--- src/rtl/pipeline_ctrl_pkg.sv ---
// Shared types and constants for the pipeline control unit.
// Holds the controller FSM states and the register-file zero index.
package pipeline_ctrl_pkg;

   typedef enum logic [1:0] {
      RUN  = 2'd0,
      WAIT = 2'd1,
      HALT = 2'd2
   } ctrl_state_e;

   localparam logic [4:0] REG_ZERO = 5'd0;

   // True when an ID source operand is actually read and names the given register.
   function automatic logic src_match(input logic       uses,
                                      input logic [4:0] src,
                                      input logic [4:0] dst);
      return uses && (src == dst);
   endfunction

endpackage

--- src/rtl/pipeline_ctrl_sat_counter.sv ---
// Saturating up-counter with an increment strobe and a freeze input.
// Used for the stall and flush performance counters.
module sat_counter #(
   parameter int W = 16
) (
   input  logic         clk,
   input  logic         rst,
   input  logic         inc,
   input  logic         freeze,
   output logic [W-1:0] cnt
);

   localparam logic [W-1:0] CNT_MAX = '1;

   logic [W-1:0] cnt_q;
   logic [W-1:0] cnt_d;

   always_comb begin
      cnt_d = cnt_q;
      if (inc && !freeze && (cnt_q != CNT_MAX)) begin
         cnt_d = cnt_q + 1'b1;
      end
   end

   always_ff @(posedge clk or posedge rst) begin
      if (rst) begin
         cnt_q <= '0;
      end else begin
         cnt_q <= cnt_d;
      end
   end

   assign cnt = cnt_q;

endmodule

--- src/rtl/pipeline_ctrl.sv ---
// Pipeline control unit: load-use, branch-flush and memory-stall handling for the
// five stage registers, with a memory-wait watchdog and saturating perf counters.
module pipeline_ctrl
   import pipeline_ctrl_pkg::*;
#(
   parameter int TIMEOUT = 64,
   parameter int CNT_W   = 16
) (
   input  logic             clk,
   input  logic             rst,
   input  logic [4:0]       id_rs1,
   input  logic [4:0]       id_rs2,
   input  logic             id_uses_rs1,
   input  logic             id_uses_rs2,
   input  logic [4:0]       ex_rd,
   input  logic             ex_mem_read,
   input  logic             ex_branch_taken,
   input  logic             mem_req,
   input  logic             mem_ready,
   output logic             pc_en,
   output logic             ifid_en,
   output logic             idex_en,
   output logic             exmem_en,
   output logic             memwb_en,
   output logic             ifid_clr,
   output logic             idex_clr,
   output logic             memwb_clr,
   output logic             halted,
   output logic [CNT_W-1:0] stall_cnt,
   output logic [CNT_W-1:0] flush_cnt
);

   localparam int WAIT_W = (TIMEOUT > 1) ? $clog2(TIMEOUT) : 1;
   localparam logic [WAIT_W-1:0] WAIT_LAST = WAIT_W'((TIMEOUT > 0) ? (TIMEOUT - 1) : 0);

   ctrl_state_e       state_q;
   ctrl_state_e       state_d;
   logic [WAIT_W-1:0] wait_cnt_q;
   logic [WAIT_W-1:0] wait_cnt_d;

   logic mstall;
   logic luse;
   logic stall_inc;
   logic flush_inc;
   logic in_halt;

   assign mstall = mem_req && !mem_ready;
   assign luse   = ex_mem_read && (ex_rd != REG_ZERO) &&
                   (src_match(id_uses_rs1, id_rs1, ex_rd) ||
                    src_match(id_uses_rs2, id_rs2, ex_rd));

   // The counter advances on the cycle the stall is seen, so HALT lands
   // after exactly TIMEOUT consecutive stalled cycles, counting from RUN.
   always_comb begin
      state_d    = state_q;
      wait_cnt_d = '0;
      case (state_q)
         HALT: begin
            state_d = HALT;
         end
         default: begin
            if (mstall) begin
               if ((TIMEOUT != 0) && (wait_cnt_q == WAIT_LAST)) begin
                  state_d = HALT;
               end else begin
                  state_d    = WAIT;
                  wait_cnt_d = wait_cnt_q + 1'b1;
               end
            end else begin
               state_d = RUN;
            end
         end
      endcase
   end

   always_ff @(posedge clk or posedge rst) begin
      if (rst) begin
         state_q    <= RUN;
         wait_cnt_q <= '0;
      end else begin
         state_q    <= state_d;
         wait_cnt_q <= wait_cnt_d;
      end
   end

   // Priority: HALT > memory stall > taken branch > load-use.
   // A branch held in a frozen EX is flushed only once mem_ready lifts the stall.
   always_comb begin
      pc_en     = 1'b1;
      ifid_en   = 1'b1;
      idex_en   = 1'b1;
      exmem_en  = 1'b1;
      memwb_en  = 1'b1;
      ifid_clr  = 1'b0;
      idex_clr  = 1'b0;
      memwb_clr = 1'b0;
      halted    = 1'b0;
      if (state_q == HALT) begin
         pc_en    = 1'b0;
         ifid_en  = 1'b0;
         idex_en  = 1'b0;
         exmem_en = 1'b0;
         memwb_en = 1'b0;
         halted   = 1'b1;
      end else if (mstall) begin
         pc_en     = 1'b0;
         ifid_en   = 1'b0;
         idex_en   = 1'b0;
         exmem_en  = 1'b0;
         memwb_clr = 1'b1;
      end else if (ex_branch_taken) begin
         ifid_clr = 1'b1;
         idex_clr = 1'b1;
      end else if (luse) begin
         pc_en    = 1'b0;
         ifid_en  = 1'b0;
         idex_clr = 1'b1;
      end
   end

   assign in_halt   = (state_q == HALT);
   assign stall_inc = !pc_en && !in_halt;
   assign flush_inc = ifid_clr;

   sat_counter #(
      .W (CNT_W)
   ) u_stall_cnt (
      .clk    (clk),
      .rst    (rst),
      .inc    (stall_inc),
      .freeze (in_halt),
      .cnt    (stall_cnt)
   );

   sat_counter #(
      .W (CNT_W)
   ) u_flush_cnt (
      .clk    (clk),
      .rst    (rst),
      .inc    (flush_inc),
      .freeze (in_halt),
      .cnt    (flush_cnt)
   );

endmodule

--- config.mk ---
export PLATFORM = asap7
export DESIGN_NAME = pipeline_ctrl
export DESIGN_NICKNAME = d
export VERILOG_FILES = /design/src/rtl/pipeline_ctrl_pkg.sv /design/src/rtl/pipeline_ctrl_sat_counter.sv /design/src/rtl/pipeline_ctrl.sv
export SDC_FILE = /design/constraint.sdc
export NUM_CORES = 1
export LEC_CHECK = 0
export CAP_MARGIN = 25
export CORE_ASPECT_RATIO = 1.25
export CORE_UTILIZATION = 57
export CORNER = TC
export DETAILED_ROUTE_END_ITERATION = 8
export DONT_BUFFER_PORTS = 1
export HOLD_SLACK_MARGIN = 10.0
export PLACE_DENSITY = 0.78
export SLEW_MARGIN = 25
export SYNTH_ARGS = -nofsm -noshare
export SYNTH_HDL_FRONTEND = slang
export SYNTH_SLANG_ARGS = --single-unit
--- constraint.sdc ---
# times in ps, capacitances in fF
create_clock -name clk -period 330 [get_ports clk]
set_clock_uncertainty 20 [all_clocks]
set_input_delay 33 -clock clk [delete_from_list [all_inputs] [get_ports clk]]
set_output_delay 33 -clock clk [all_outputs]
set_load 2 [all_outputs]
==> parameters.txt, run 1 <==
Parameter                              Value

Outcome
  Run status ... finished clean

Detailed routing
  Number of detailed-routing iterations run before antenna repair ... 4
  Via count ... 2076
  Mean number of vias per cell ... 5.97
  DR WL/cell ... 1.57 um
  Remaining antenna violation count after routing ... 0
  First DRT Iteration DRCs ... 34
  Total wire length after detailed routing ... 548 um
  Drc violations ... 0

Timing
  Achievable clock frequency ... 3150 MHz
  Final setup viols ... 0
  Final worst slack ... 12.6 ps
  Final-report hold violation count ... 0
  Setup total negative slack ... 0 ps
  RSZ-0062 raised after global routing ... no
  Final min period ... 317 ps
  Slew at the pin closest to its max-slew limit ... 118 ps
  Remaining max-slew budget at the tightest pin ... 63.2%
  Number of max-slew violations in the final report ... 0
  Fraction of the cycle the final worst path needs ... 96.2%

Floorplan
  Overall die width ... 8.81 um
  Vertical die dimension ... 10.5 um
  Placeable core area ... 56.5 um^2
  Starting density of the core ... 58.4%
  I/O pins ... 64
  Die footprint ... 92.5 um^2
  Std cell rows ... 31

Cells and area
  Most common cell after layout, fill and taps aside ... INVx1
  Total area of multi-input combinational cells ... 15.2 um^2
  Ratio of cells with drive above 1 in the final layout ... 30.8%
  Filler cell count ... 320
  Diodes inserted ... 0
  Final #Nets ... 308
  Top library cells by usage in the layout, fill and taps aside ... INVx1 (43), DFFASRHQNx1 (40), TIEHIx1 (40)
  Sequential cell area ... 15.2 um^2
  Synth-to-Final Area Change ... 18.0%

CTS
  Maximum root-to-sink buffer count ... 2
  Clock sink count ... 40
  Number of gates resized after CTS ... 0
  Number of H-tree levels ... 2
  Clk Latency, worst-skew pair ... 54 ps
  Worst-path clk slew ... 36 ps
  Clock tree from TritonCTS ... done
  Total clock buffers created by CTS ... 5
  Library cell used as clock root buffer ... BUFx2
  Number of buffers inserted to repair setup after CTS ... 0

Power
  Max IR drop VDD ... 2.22 mV
  Relative contribution of combinational cells to total power ... 30.2%
  Total power ... 0.000362 W
  Switching power summed over all nets ... 0.000125 W
  Internal ... 0.000237 W
  Leakage ... 30.0 nW
  Sequential Power Share ... 46.9%
  Pwr dens ... 9310 nW/um^2
  Share of total power consumed by net switching ... 34.6%
  Clock network fraction of design power ... 22.9%

Synthesis
  Cell area after technology mapping ... 33.0 um^2
  Per-instance average area after synthesis ... 0.152 um^2
  Number of warning messages in the yosys log ... 1
  Part of the Yosys area used for sequential elements ... 46.0%
  Number of distinct standard cells referenced by the synthesized netlist ... 34
  Gate count after technology mapping ... 217
  Number of synthesized register bits ... 40

Critical path
  Count of buffering cells on the critical path with inverters included ... 0
  CP Cell Sequence ... OR5x1 -> OR4x1 -> OR3x1 -> AND2x4 -> AND5x1 -> XNOR2x1
  Arrival time at the worst endpoint ... 332 ps
  CP Capture Type ... register
  Cell family contributing the most delay on the critical path ... simple AND/OR/NAND/NOR gates
  Critical-path cell with the highest stage delay ... DFFASRHQNx1
  Largest stage delay on the critical path ... 67 ps
  CP startpoint kind ... register
  Critical Path RT ... 344 ps
  Maximum net fanout on the critical path ... 11
  Critical path class ... register to register

GRT
  Global-route wire length before repair ... 927 um
  Grt total ovfl ... 0
  Via count of the first global-routing pass ... 2068
  GRT Total Usage ... 7.68%
  Maximum number of pins on one net before global-route repair ... 41

Hold path
  Path class of the lowest-slack min-delay path ... input pin to register

Placement
  Worst setup slack after placement ... 13.4 ps
  Routability congestion estimate from global placement ... 0.554
  Number of port buffers ... 0
  HPWL after detailed placement ... 434 um

Run
  Max-capacitance violation count ... 0
-- flip-flops by register name, summed over array words and instances, names as in the netlist --
signal / count
u_flush_cnt.cnt: 16
wait_cnt_q: 6
state_q: 2
u_stall_cnt.cnt: 16
-- layer usage --
metal	vias up	part of all wire [%]	routed length, um	GRT usage, %
M7	-	0	0	0
M6	0	0	0	0
M5	0	3.5	19	2.13
M4	28	15	81	4.79
M3	149	50	275	15.6
M2	1113	32	173	15.2
M1	786	-	-	-
-- metrics by stage --
stage / std cells / hold slack (ps) / utilization [%] / instance area, um^2
floorplan: 256 / 34.3 / - / 34.7
global placement: 330 / 39.2 / 66.2 / 37.4
detailed placement: 330 / 41.2 / 66.2 / 37.4
CTS: 347 / 10.9 / 68.8 / 38.9
global route: 348 / 13.7 / 68.9 / 38.9
finish: 348 / 14.7 / 68.9 / 38.9
-- worst min-delay path: stages --
cell and delay (ps):
INVx1 7, AO221x1 25, OR5x1 31, OAI21x1 11
-- synth_stat cells (all sizes together) --
cell type  count  area share [%]
NOR2           2            0.53
NAND2          5             1.3
AND3          17             4.8
AO31           1            0.71
OAI21          9             3.2
OA21           2            0.62
OA211          1            0.35
OR4            7             2.2
XOR2           1            0.49
DFFASRHQN     40              46
OR3           16             4.2
TIEHI          1            0.13
AO221          2            0.93
AND5           2            0.71
AND4           7             2.3
AOI21          2            0.71
OR5            3             1.1
BUF            5             1.7
INV           45             6.2
NOR3           2            0.97
OR2            1            0.27
XNOR2         33              17
AND2          12             3.7
AO32           1            0.35
-- cells by family (layout without fill, tap and decap cells) --
logic type                Yosys count  count (layout)  share of synthesized area, %
other                               1              40                         0.133
DFF                                40              40                          46.0
and+or+nand+nor                    74              74                          22.1
AOI/OAI and AO/OA                  18              18                          6.85
buffers and inverters              50              80                          7.95
xor gates and xnor gates           34              34                          17.0
-- path summary, 6_finish.rpt --
path | slack (ps) | endpoint | depth (start not counted) | from
setup / recovery | 13 | u_stall_cnt.cnt[14] | 6 | u_stall_cnt.cnt[4]
hold / removal | 15 | u_flush_cnt.cnt[15] | 4 | ex_branch_taken
setup reg to reg | 13 | u_stall_cnt.cnt[14] | 6 | u_stall_cnt.cnt[4]
hold reg to reg | 39 | u_flush_cnt.cnt[15] | 1 | u_flush_cnt.cnt[15]
max in group asynchronous | 195 | wait_cnt_q[3] | 6 | rst
min in group asynchronous | 24 | u_flush_cnt.cnt[12] | 5 | rst
-- area by class of cell --
cell class | instances | share of cell area [%]
flip-flops and latches | 40 | 38.9
multi-input cells | 126 | 38.9
clock buffers | 7 | 1.83
well taps | 62 | 4.64
clock inverters | 1 | 0.187
repair buffers | 27 | 5.69
inverters | 45 | 5.28
tie cells | 40 | 4.49
-- what timing repair did --
item,4_1_cts,5_1_grt
hold buffers,9,1
endpoints found under the setup margin,0,0
hold endpoints to repair,48,1
-- power groups by stage --
stage | clock network (W) | logic (W) | registers [W]
global route | 0.0000881 | 0.000116 | 0.000172
floorplan | 0 | 0.0000840 | 0.000177
detailed placement | 0 | 0.000108 | 0.000175
CTS | 0.0000837 | 0.000110 | 0.000170
finish | 0.0000829 | 0.000109 | 0.000170
global placement | 0 | 0.000107 | 0.000175
Power figures use the tool's default switching activity.
==> run 2, diff against run 1 <==
Settings changed: SETUP_SLACK_MARGIN from default to 15.0.
==> parameters.txt, run 2 (synthesis results as in run 1) <==
Parameter                              Value

Timing
  Achievable clock frequency ... 3220 MHz (+2.2%)
  Fraction of the cycle the final worst path needs ... 94.1% (-2.1 points)
  Slew at the pin closest to its max-slew limit ... 118 ps (+0.119 ps)
  Setup total negative slack ... 0 ps (unchanged)
  Final worst slack ... 19.4 ps (+6.79 ps)
  Number of max-slew violations in the final report ... 0 (unchanged)
  Remaining max-slew budget at the tightest pin ... 63.2% (about the same)
  Final setup viols ... 0 (unchanged)
  Final min period ... 311 ps (-6.79 ps)
  Final-report hold violation count ... 0 (unchanged)
  RSZ-0062 raised after global routing ... yes

CTS
  Maximum root-to-sink buffer count ... 2 (unchanged)
  Total clock buffers created by CTS ... 5 (unchanged)
  Clk Latency, worst-skew pair ... 53 ps (about the same)
  Worst-path clk slew ... 33 ps (-3 ps)
  Number of H-tree levels ... 2 (unchanged)
  Library cell used as clock root buffer ... BUFx2
  Clock sink count ... 40 (unchanged)
  Clock tree from TritonCTS ... done

GRT
  M2 demand-to-capacity share in global routing ... 15.7% (+0.48 points)
  Via count of the first global-routing pass ... 1977 (-4.4%)
  Fraction of M3 tracks used by global routing ... 14.1% (-1.4 points)
  Maximum number of pins on one net before global-route repair ... 41 (unchanged)
  Global-route wire length before repair ... 893 um (-3.7%)
  M4 layer usage reported by global route ... 4.75% (-0.045 points)
  Grt total ovfl ... 0 (unchanged)
  GRT Total Usage ... 7.50% (-0.17 points)
  Layer with the highest usage after global routing ... M2

Critical path
  Worst reg-to-reg path cell count ... 6 (unchanged)
  Critical path class ... register to register
  Maximum net fanout on the critical path ... 5 (-6)
  CP startpoint kind ... register
  Arrival time at the worst endpoint ... 324 ps (-8 ps)
  CP Capture Type ... register
  Launch instance of the worst register-to-register path ... u_stall_cnt.cnt[11]
  Critical Path RT ... 343 ps (about the same)
  R2R Setup Slk ... 19 ps (+7 ps)
  Worst reg2reg path endpoint ... u_stall_cnt.cnt[7]

Placement
  Routability congestion estimate from global placement ... 0.554 (about the same)
  Number of port buffers ... 0 (unchanged)
  HPWL after detailed placement ... 423 um (-2.5%)
  Post-placement cell count ... 330 (unchanged)
  Worst setup slack after placement ... 17.7 ps (+4.31 ps)

Detailed routing
  M4 routed wirelength ... 78 um (-3.7%)
  Via count ... 2122 (+2.2%)
  Total wire length after detailed routing ... 550 um (+0.36%)
  M2 WL ... 184 um (+6.4%)
  DR WL/cell ... 1.57 um (-0.21%)
  Mean number of vias per cell ... 6.06 (+1.6%)
  Remaining antenna violation count after routing ... 0 (unchanged)
  First DRT Iteration DRCs ... 48 (+41%)
  M3 wire len ... 267 um (-2.9%)
  Number of detailed-routing iterations run before antenna repair ... 3 (-1)
  Drc violations ... 0 (unchanged)

Power
  Leakage ... 30.8 nW (+2.8%)
  Max IR drop VDD ... 2.21 mV (-0.36%)
  Total power ... 0.000352 W (-2.8%)
  Pwr dens ... 8960 nW/um^2 (-3.7%)

Floorplan
  Die footprint ... 92.5 um^2 (unchanged)
  Placeable core area ... 56.5 um^2 (unchanged)
  Vertical die dimension ... 10.5 um (unchanged)
  Overall die width ... 8.81 um (unchanged)
  Std cell rows ... 31 (unchanged)
  Starting density of the core ... 58.4% (unchanged)
  I/O pins ... 64 (unchanged)

Cells and area
  Most common cell after layout, fill and taps aside ... INVx1
  Top library cells by usage in the layout, fill and taps aside ... INVx1 (43), DFFASRHQNx1 (40), TIEHIx1 (40)
  Post-route non-filler standard cell count ... 350 (+0.57%)
  Diodes inserted ... 0 (unchanged)
  Synth-to-Final Area Change ... 19.1%
  Final #Nets ... 311 (+0.97%)
  Ratio of cells with drive above 1 in the final layout ... 31.9% (+1.2 points)
  Filler cell count ... 285 (-11%)

Hold path
  Path class of the lowest-slack min-delay path ... input pin to register
  Number of stages on the worst hold path ... 4 (unchanged)
  Hold Path Origin ... ex_branch_taken
  Hold endpoint ... u_flush_cnt.cnt[15]

Outcome
  Run status ... finished clean

Run
  Max-capacitance violation count ... 0 (unchanged)
-- run 2: changes by cell type in the layout (fill, tap and decap cells not counted), sizes merged --
cell / change
INV: -1
BUF: +2
AND2: +1
-- run 2: metal layers --
metal	up-vias	share of wire, %
M1	789	-
M5	0	3.5
M3	140	49
M7	-	0
M4	32	14
M6	0	0
M2	1161	33
-- run 2: how the worst max path moves through the flow --
| stage | from | endpoint | slack (ps) | cells after the start |
|---|---|---|---|---|
| 2_1_floorplan | u_stall_cnt.cnt[0] | u_stall_cnt.cnt[3] | 8 | 7 |
| 3_3_place_gp | u_stall_cnt.cnt[4] | u_stall_cnt.cnt[14] | 22 | 6 |
| 3_5_place_dp | u_stall_cnt.cnt[4] | u_stall_cnt.cnt[14] | 18 | 6 |
| 4_1_cts | u_stall_cnt.cnt[1] | u_stall_cnt.cnt[11] | 15 | 7 |
| 5_1_grt | u_stall_cnt.cnt[10] | u_stall_cnt.cnt[14] | 13 | 6 |
| 6_report | u_stall_cnt.cnt[11] | u_stall_cnt.cnt[7] | 19 | 6 |
-- run 2: worst max-delay path, cell delays in order, from the launching register on --
cell and delay, ps:
DFFASRHQNx1 72, OR4x1 50, OR4x1 48, OR3x1 38, AND2x2 30, AND3x2 23
XNOR2x1 11
-- run 2: cell type report --
cell class	instances	area, um^2	area share (%)
Clock buffer	7	0.642	1.63
Inverter	45	2.06	5.23
Multi-Input combinational cell	127	15.5	39.4
Sequential cell	40	15.2	38.6
Tap cell	62	1.81	4.60
Tie cell	40	1.75	4.45
Timing Repair Buffer	29	2.41	6.12
-- run 2: power by group --
group	total, W	internal (W)	switching (W)
Combinational	0.000109	0.0000524	0.0000567
Clock	0.0000731	0.0000311	0.0000420
Sequential	0.000170	0.000147	0.0000229
Total	0.000352	0.000231	0.000122
-- run 2: what timing repair did --
item	4_1_cts	5_1_grt
setup buffers	1	2
endpoints found under the hold margin	49	7
gates cloned	0	1
pin swaps	2	9
hold buffers	8	1
setup endpoints to repair	1	4
resized for setup	0	2
-- run 2: metrics by stage --
step                      area [um^2]  util, %  hold slack, ps
after floorplan                  34.7        -            34.3
after global placement           37.4     66.2            39.0
after detailed placement         37.4     66.2            39.4
after CTS                        38.7     68.6            10.5
after global routing             39.3     69.6            11.3
final                            39.3     69.6            13.5
==> run 3, diff against run 2 <==
Settings changed: CORE_UTILIZATION 57 to 25, PLACE_DENSITY 0.78 to default.
==> parameters.txt, run 3 (synthesis results as in run 1) <==
Parameter                              Value

Power
  Total power ... 0.000400 W (+14%)
  Leakage ... 31.9 nW (+3.6%)
  Max IR drop VDD ... 3.23 mV (+46%)
  Pwr dens ... 9740 nW/um^2 (+8.7%)

GRT
  Global-route wire length before repair ... 1.05 mm (+17%)
  Via count of the first global-routing pass ... 2145 (+8.5%)
  Grt total ovfl ... 0 (unchanged)
  Maximum number of pins on one net before global-route repair ... 41 (unchanged)
  GRT Total Usage ... 4.50% (-3.0 points)

CTS
  Worst-path clk slew ... 24 ps (-9 ps)
  Maximum root-to-sink buffer count ... 2 (unchanged)
  Clk Latency, worst-skew pair ... 56 ps (+3 ps)
  Clock sink count ... 40 (unchanged)
  Clock tree from TritonCTS ... done
  Total clock buffers created by CTS ... 5 (unchanged)
  Number of H-tree levels ... 2 (unchanged)
  Library cell used as clock root buffer ... BUFx4

Detailed routing
  Via count ... 2174 (+2.5%)
  M2 WL ... 225 um (+22%)
  Remaining antenna violation count after routing ... 0 (unchanged)
  DR WL/cell ... 1.68 um (+6.7%)
  M3 wire len ... 323 um (+21%)
  First DRT Iteration DRCs ... 78 (+63%)
  Total wire length after detailed routing ... 649 um (+18%)
  Mean number of vias per cell ... 5.62 (-7.3%)
  Number of detailed-routing iterations run before antenna repair ... 2 (-1)
  M4 routed wirelength ... 77 um (-1.3%)
  Drc violations ... 0 (unchanged)

Floorplan
  Starting density of the core ... 25.5% (-33 points)
  Std cell rows ... 47 (+52%)
  I/O pins ... 64 (unchanged)
  Overall die width ... 12.3 um (+39%)
  Placeable core area ... 130 um^2 (+130%)
  Vertical die dimension ... 14.8 um (+41%)
  Die footprint ... 182 um^2 (+97%)

Cells and area
  Core Util, Final ... 31.7% (-38 points)
  Finished Cell Area ... 41.1 um^2 (+4.6%)
  Synth-to-Final Area Change ... 24.6%
  Final #Nets ... 315 (+1.3%)
  Ratio of cells with drive above 1 in the final layout ... 33.4% (+1.5 points)
  Diodes inserted ... 0 (unchanged)
  Top library cells by usage in the layout, fill and taps aside ... INVx1 (43), DFFASRHQNx1 (40), TIEHIx1 (40)
  Most common cell after layout, fill and taps aside ... INVx1

Timing
  RSZ-0062 raised after global routing ... yes
  Setup total negative slack ... 0 ps (unchanged)
  Slew at the pin closest to its max-slew limit ... 123 ps (+4.91 ps)
  Fraction of the cycle the final worst path needs ... 93.5% (-0.59 points)
  Remaining max-slew budget at the tightest pin ... 61.7% (-1.5 points)
  Achievable clock frequency ... 3240 MHz (+0.63%)
  Final min period ... 309 ps (-1.94 ps)
  Worst hold slack ... 11.2 ps (-2.23 ps)
  Final setup viols ... 0 (unchanged)
  Number of max-slew violations in the final report ... 0 (unchanged)
  Final-report hold violation count ... 0 (unchanged)

Critical path
  Critical path class ... register to register
  Maximum net fanout on the critical path ... 5 (unchanged)
  Worst reg-to-reg path cell count ... 6 (unchanged)
  CP Capture Type ... register
  CP startpoint kind ... register
  Arrival time at the worst endpoint ... 331 ps (+7 ps)
  Critical Path RT ... 352 ps (+9 ps)

Run
  Max-capacitance violation count ... 0 (unchanged)

Placement
  Routability congestion estimate from global placement ... 0.539 (-2.6%)
  HPWL after detailed placement ... 515 um (+22%)
  Number of port buffers ... 0 (unchanged)
  Area of placed instances ... 38.8 um^2 (+3.7%)

Hold path
  Number of stages on the worst hold path ... 4 (unchanged)
  Path class of the lowest-slack min-delay path ... input pin to register

Outcome
  Run status ... finished clean
==> run 3: critical path, cell delays in order (launching register included) <==
cell and delay, ps:
DFFASRHQNx1 72, NOR3x1 24, NAND2x1 20, OR3x1 41, OR3x2 46, OR4x1 42
XNOR2x2 30
==> run 3: worst paths after layout <==
| check | startpoint | endpoint | slack [ps] |
|---|---|---|---|
| setup / recovery | u_flush_cnt.cnt[4] | u_flush_cnt.cnt[12] | 21 |
| hold / removal | ex_mem_read | u_stall_cnt.cnt[15] | 11 |
| setup reg to reg | u_flush_cnt.cnt[4] | u_flush_cnt.cnt[12] | 21 |
| hold reg to reg | u_flush_cnt.cnt[15] | u_flush_cnt.cnt[15] | 40 |
| max in group asynchronous | rst | wait_cnt_q[4] | 247 |
| min in group asynchronous | rst | u_flush_cnt.cnt[5] | 12 |
==> run 3: repair_timing <==
action,in CTS,in global routing
endpoints found under the hold margin,48,1
setup buffers,0,5
setup endpoints to repair,0,5
hold buffers,5,1
resized for setup,0,3
==> run 3: layout make-up <==
cell class,count,area (um^2)
multi-input cells,127,15.5
tie cells,40,1.75
repair buffers,33,2.80
clock buffers,8,1.09
inverters,45,2.06
fillers,597,88.4
flip-flops and latches,40,15.2
well taps,94,2.74
==> run 3: where the power goes <==
| group | leakage (nW) | internal (W) | switching [W] |
|---|---|---|---|
| clock | 1.45 | 0.0000627 | 0.0000457 |
| combinational | 23.1 | 0.0000613 | 0.0000647 |
| sequential | 7.41 | 0.000148 | 0.0000181 |
| total | 31.9 | 0.000272 | 0.000128 |
==> run 3: metrics by stage <==
stage | setup WS (ps) | cells
after CTS | 17.9 | 380
after global placement | 22.1 | 367
after global routing | 14.2 | 387
after detailed placement | 18.2 | 367
final | 21.3 | 387
after floorplan | 8.18 | 256
==> run 3: metal layers <==
| layer | GRT usage, % | vias up | share of wire (%) |
|---|---|---|---|
| M7 | 0 | - | 0 |
| M6 | 0 | 0 | 0 |
| M5 | 1.56 | 0 | 3.5 |
| M4 | 2.57 | 25 | 12 |
| M3 | 9.03 | 128 | 50 |
| M2 | 8.83 | 1221 | 35 |
| M1 | - | 800 | - |
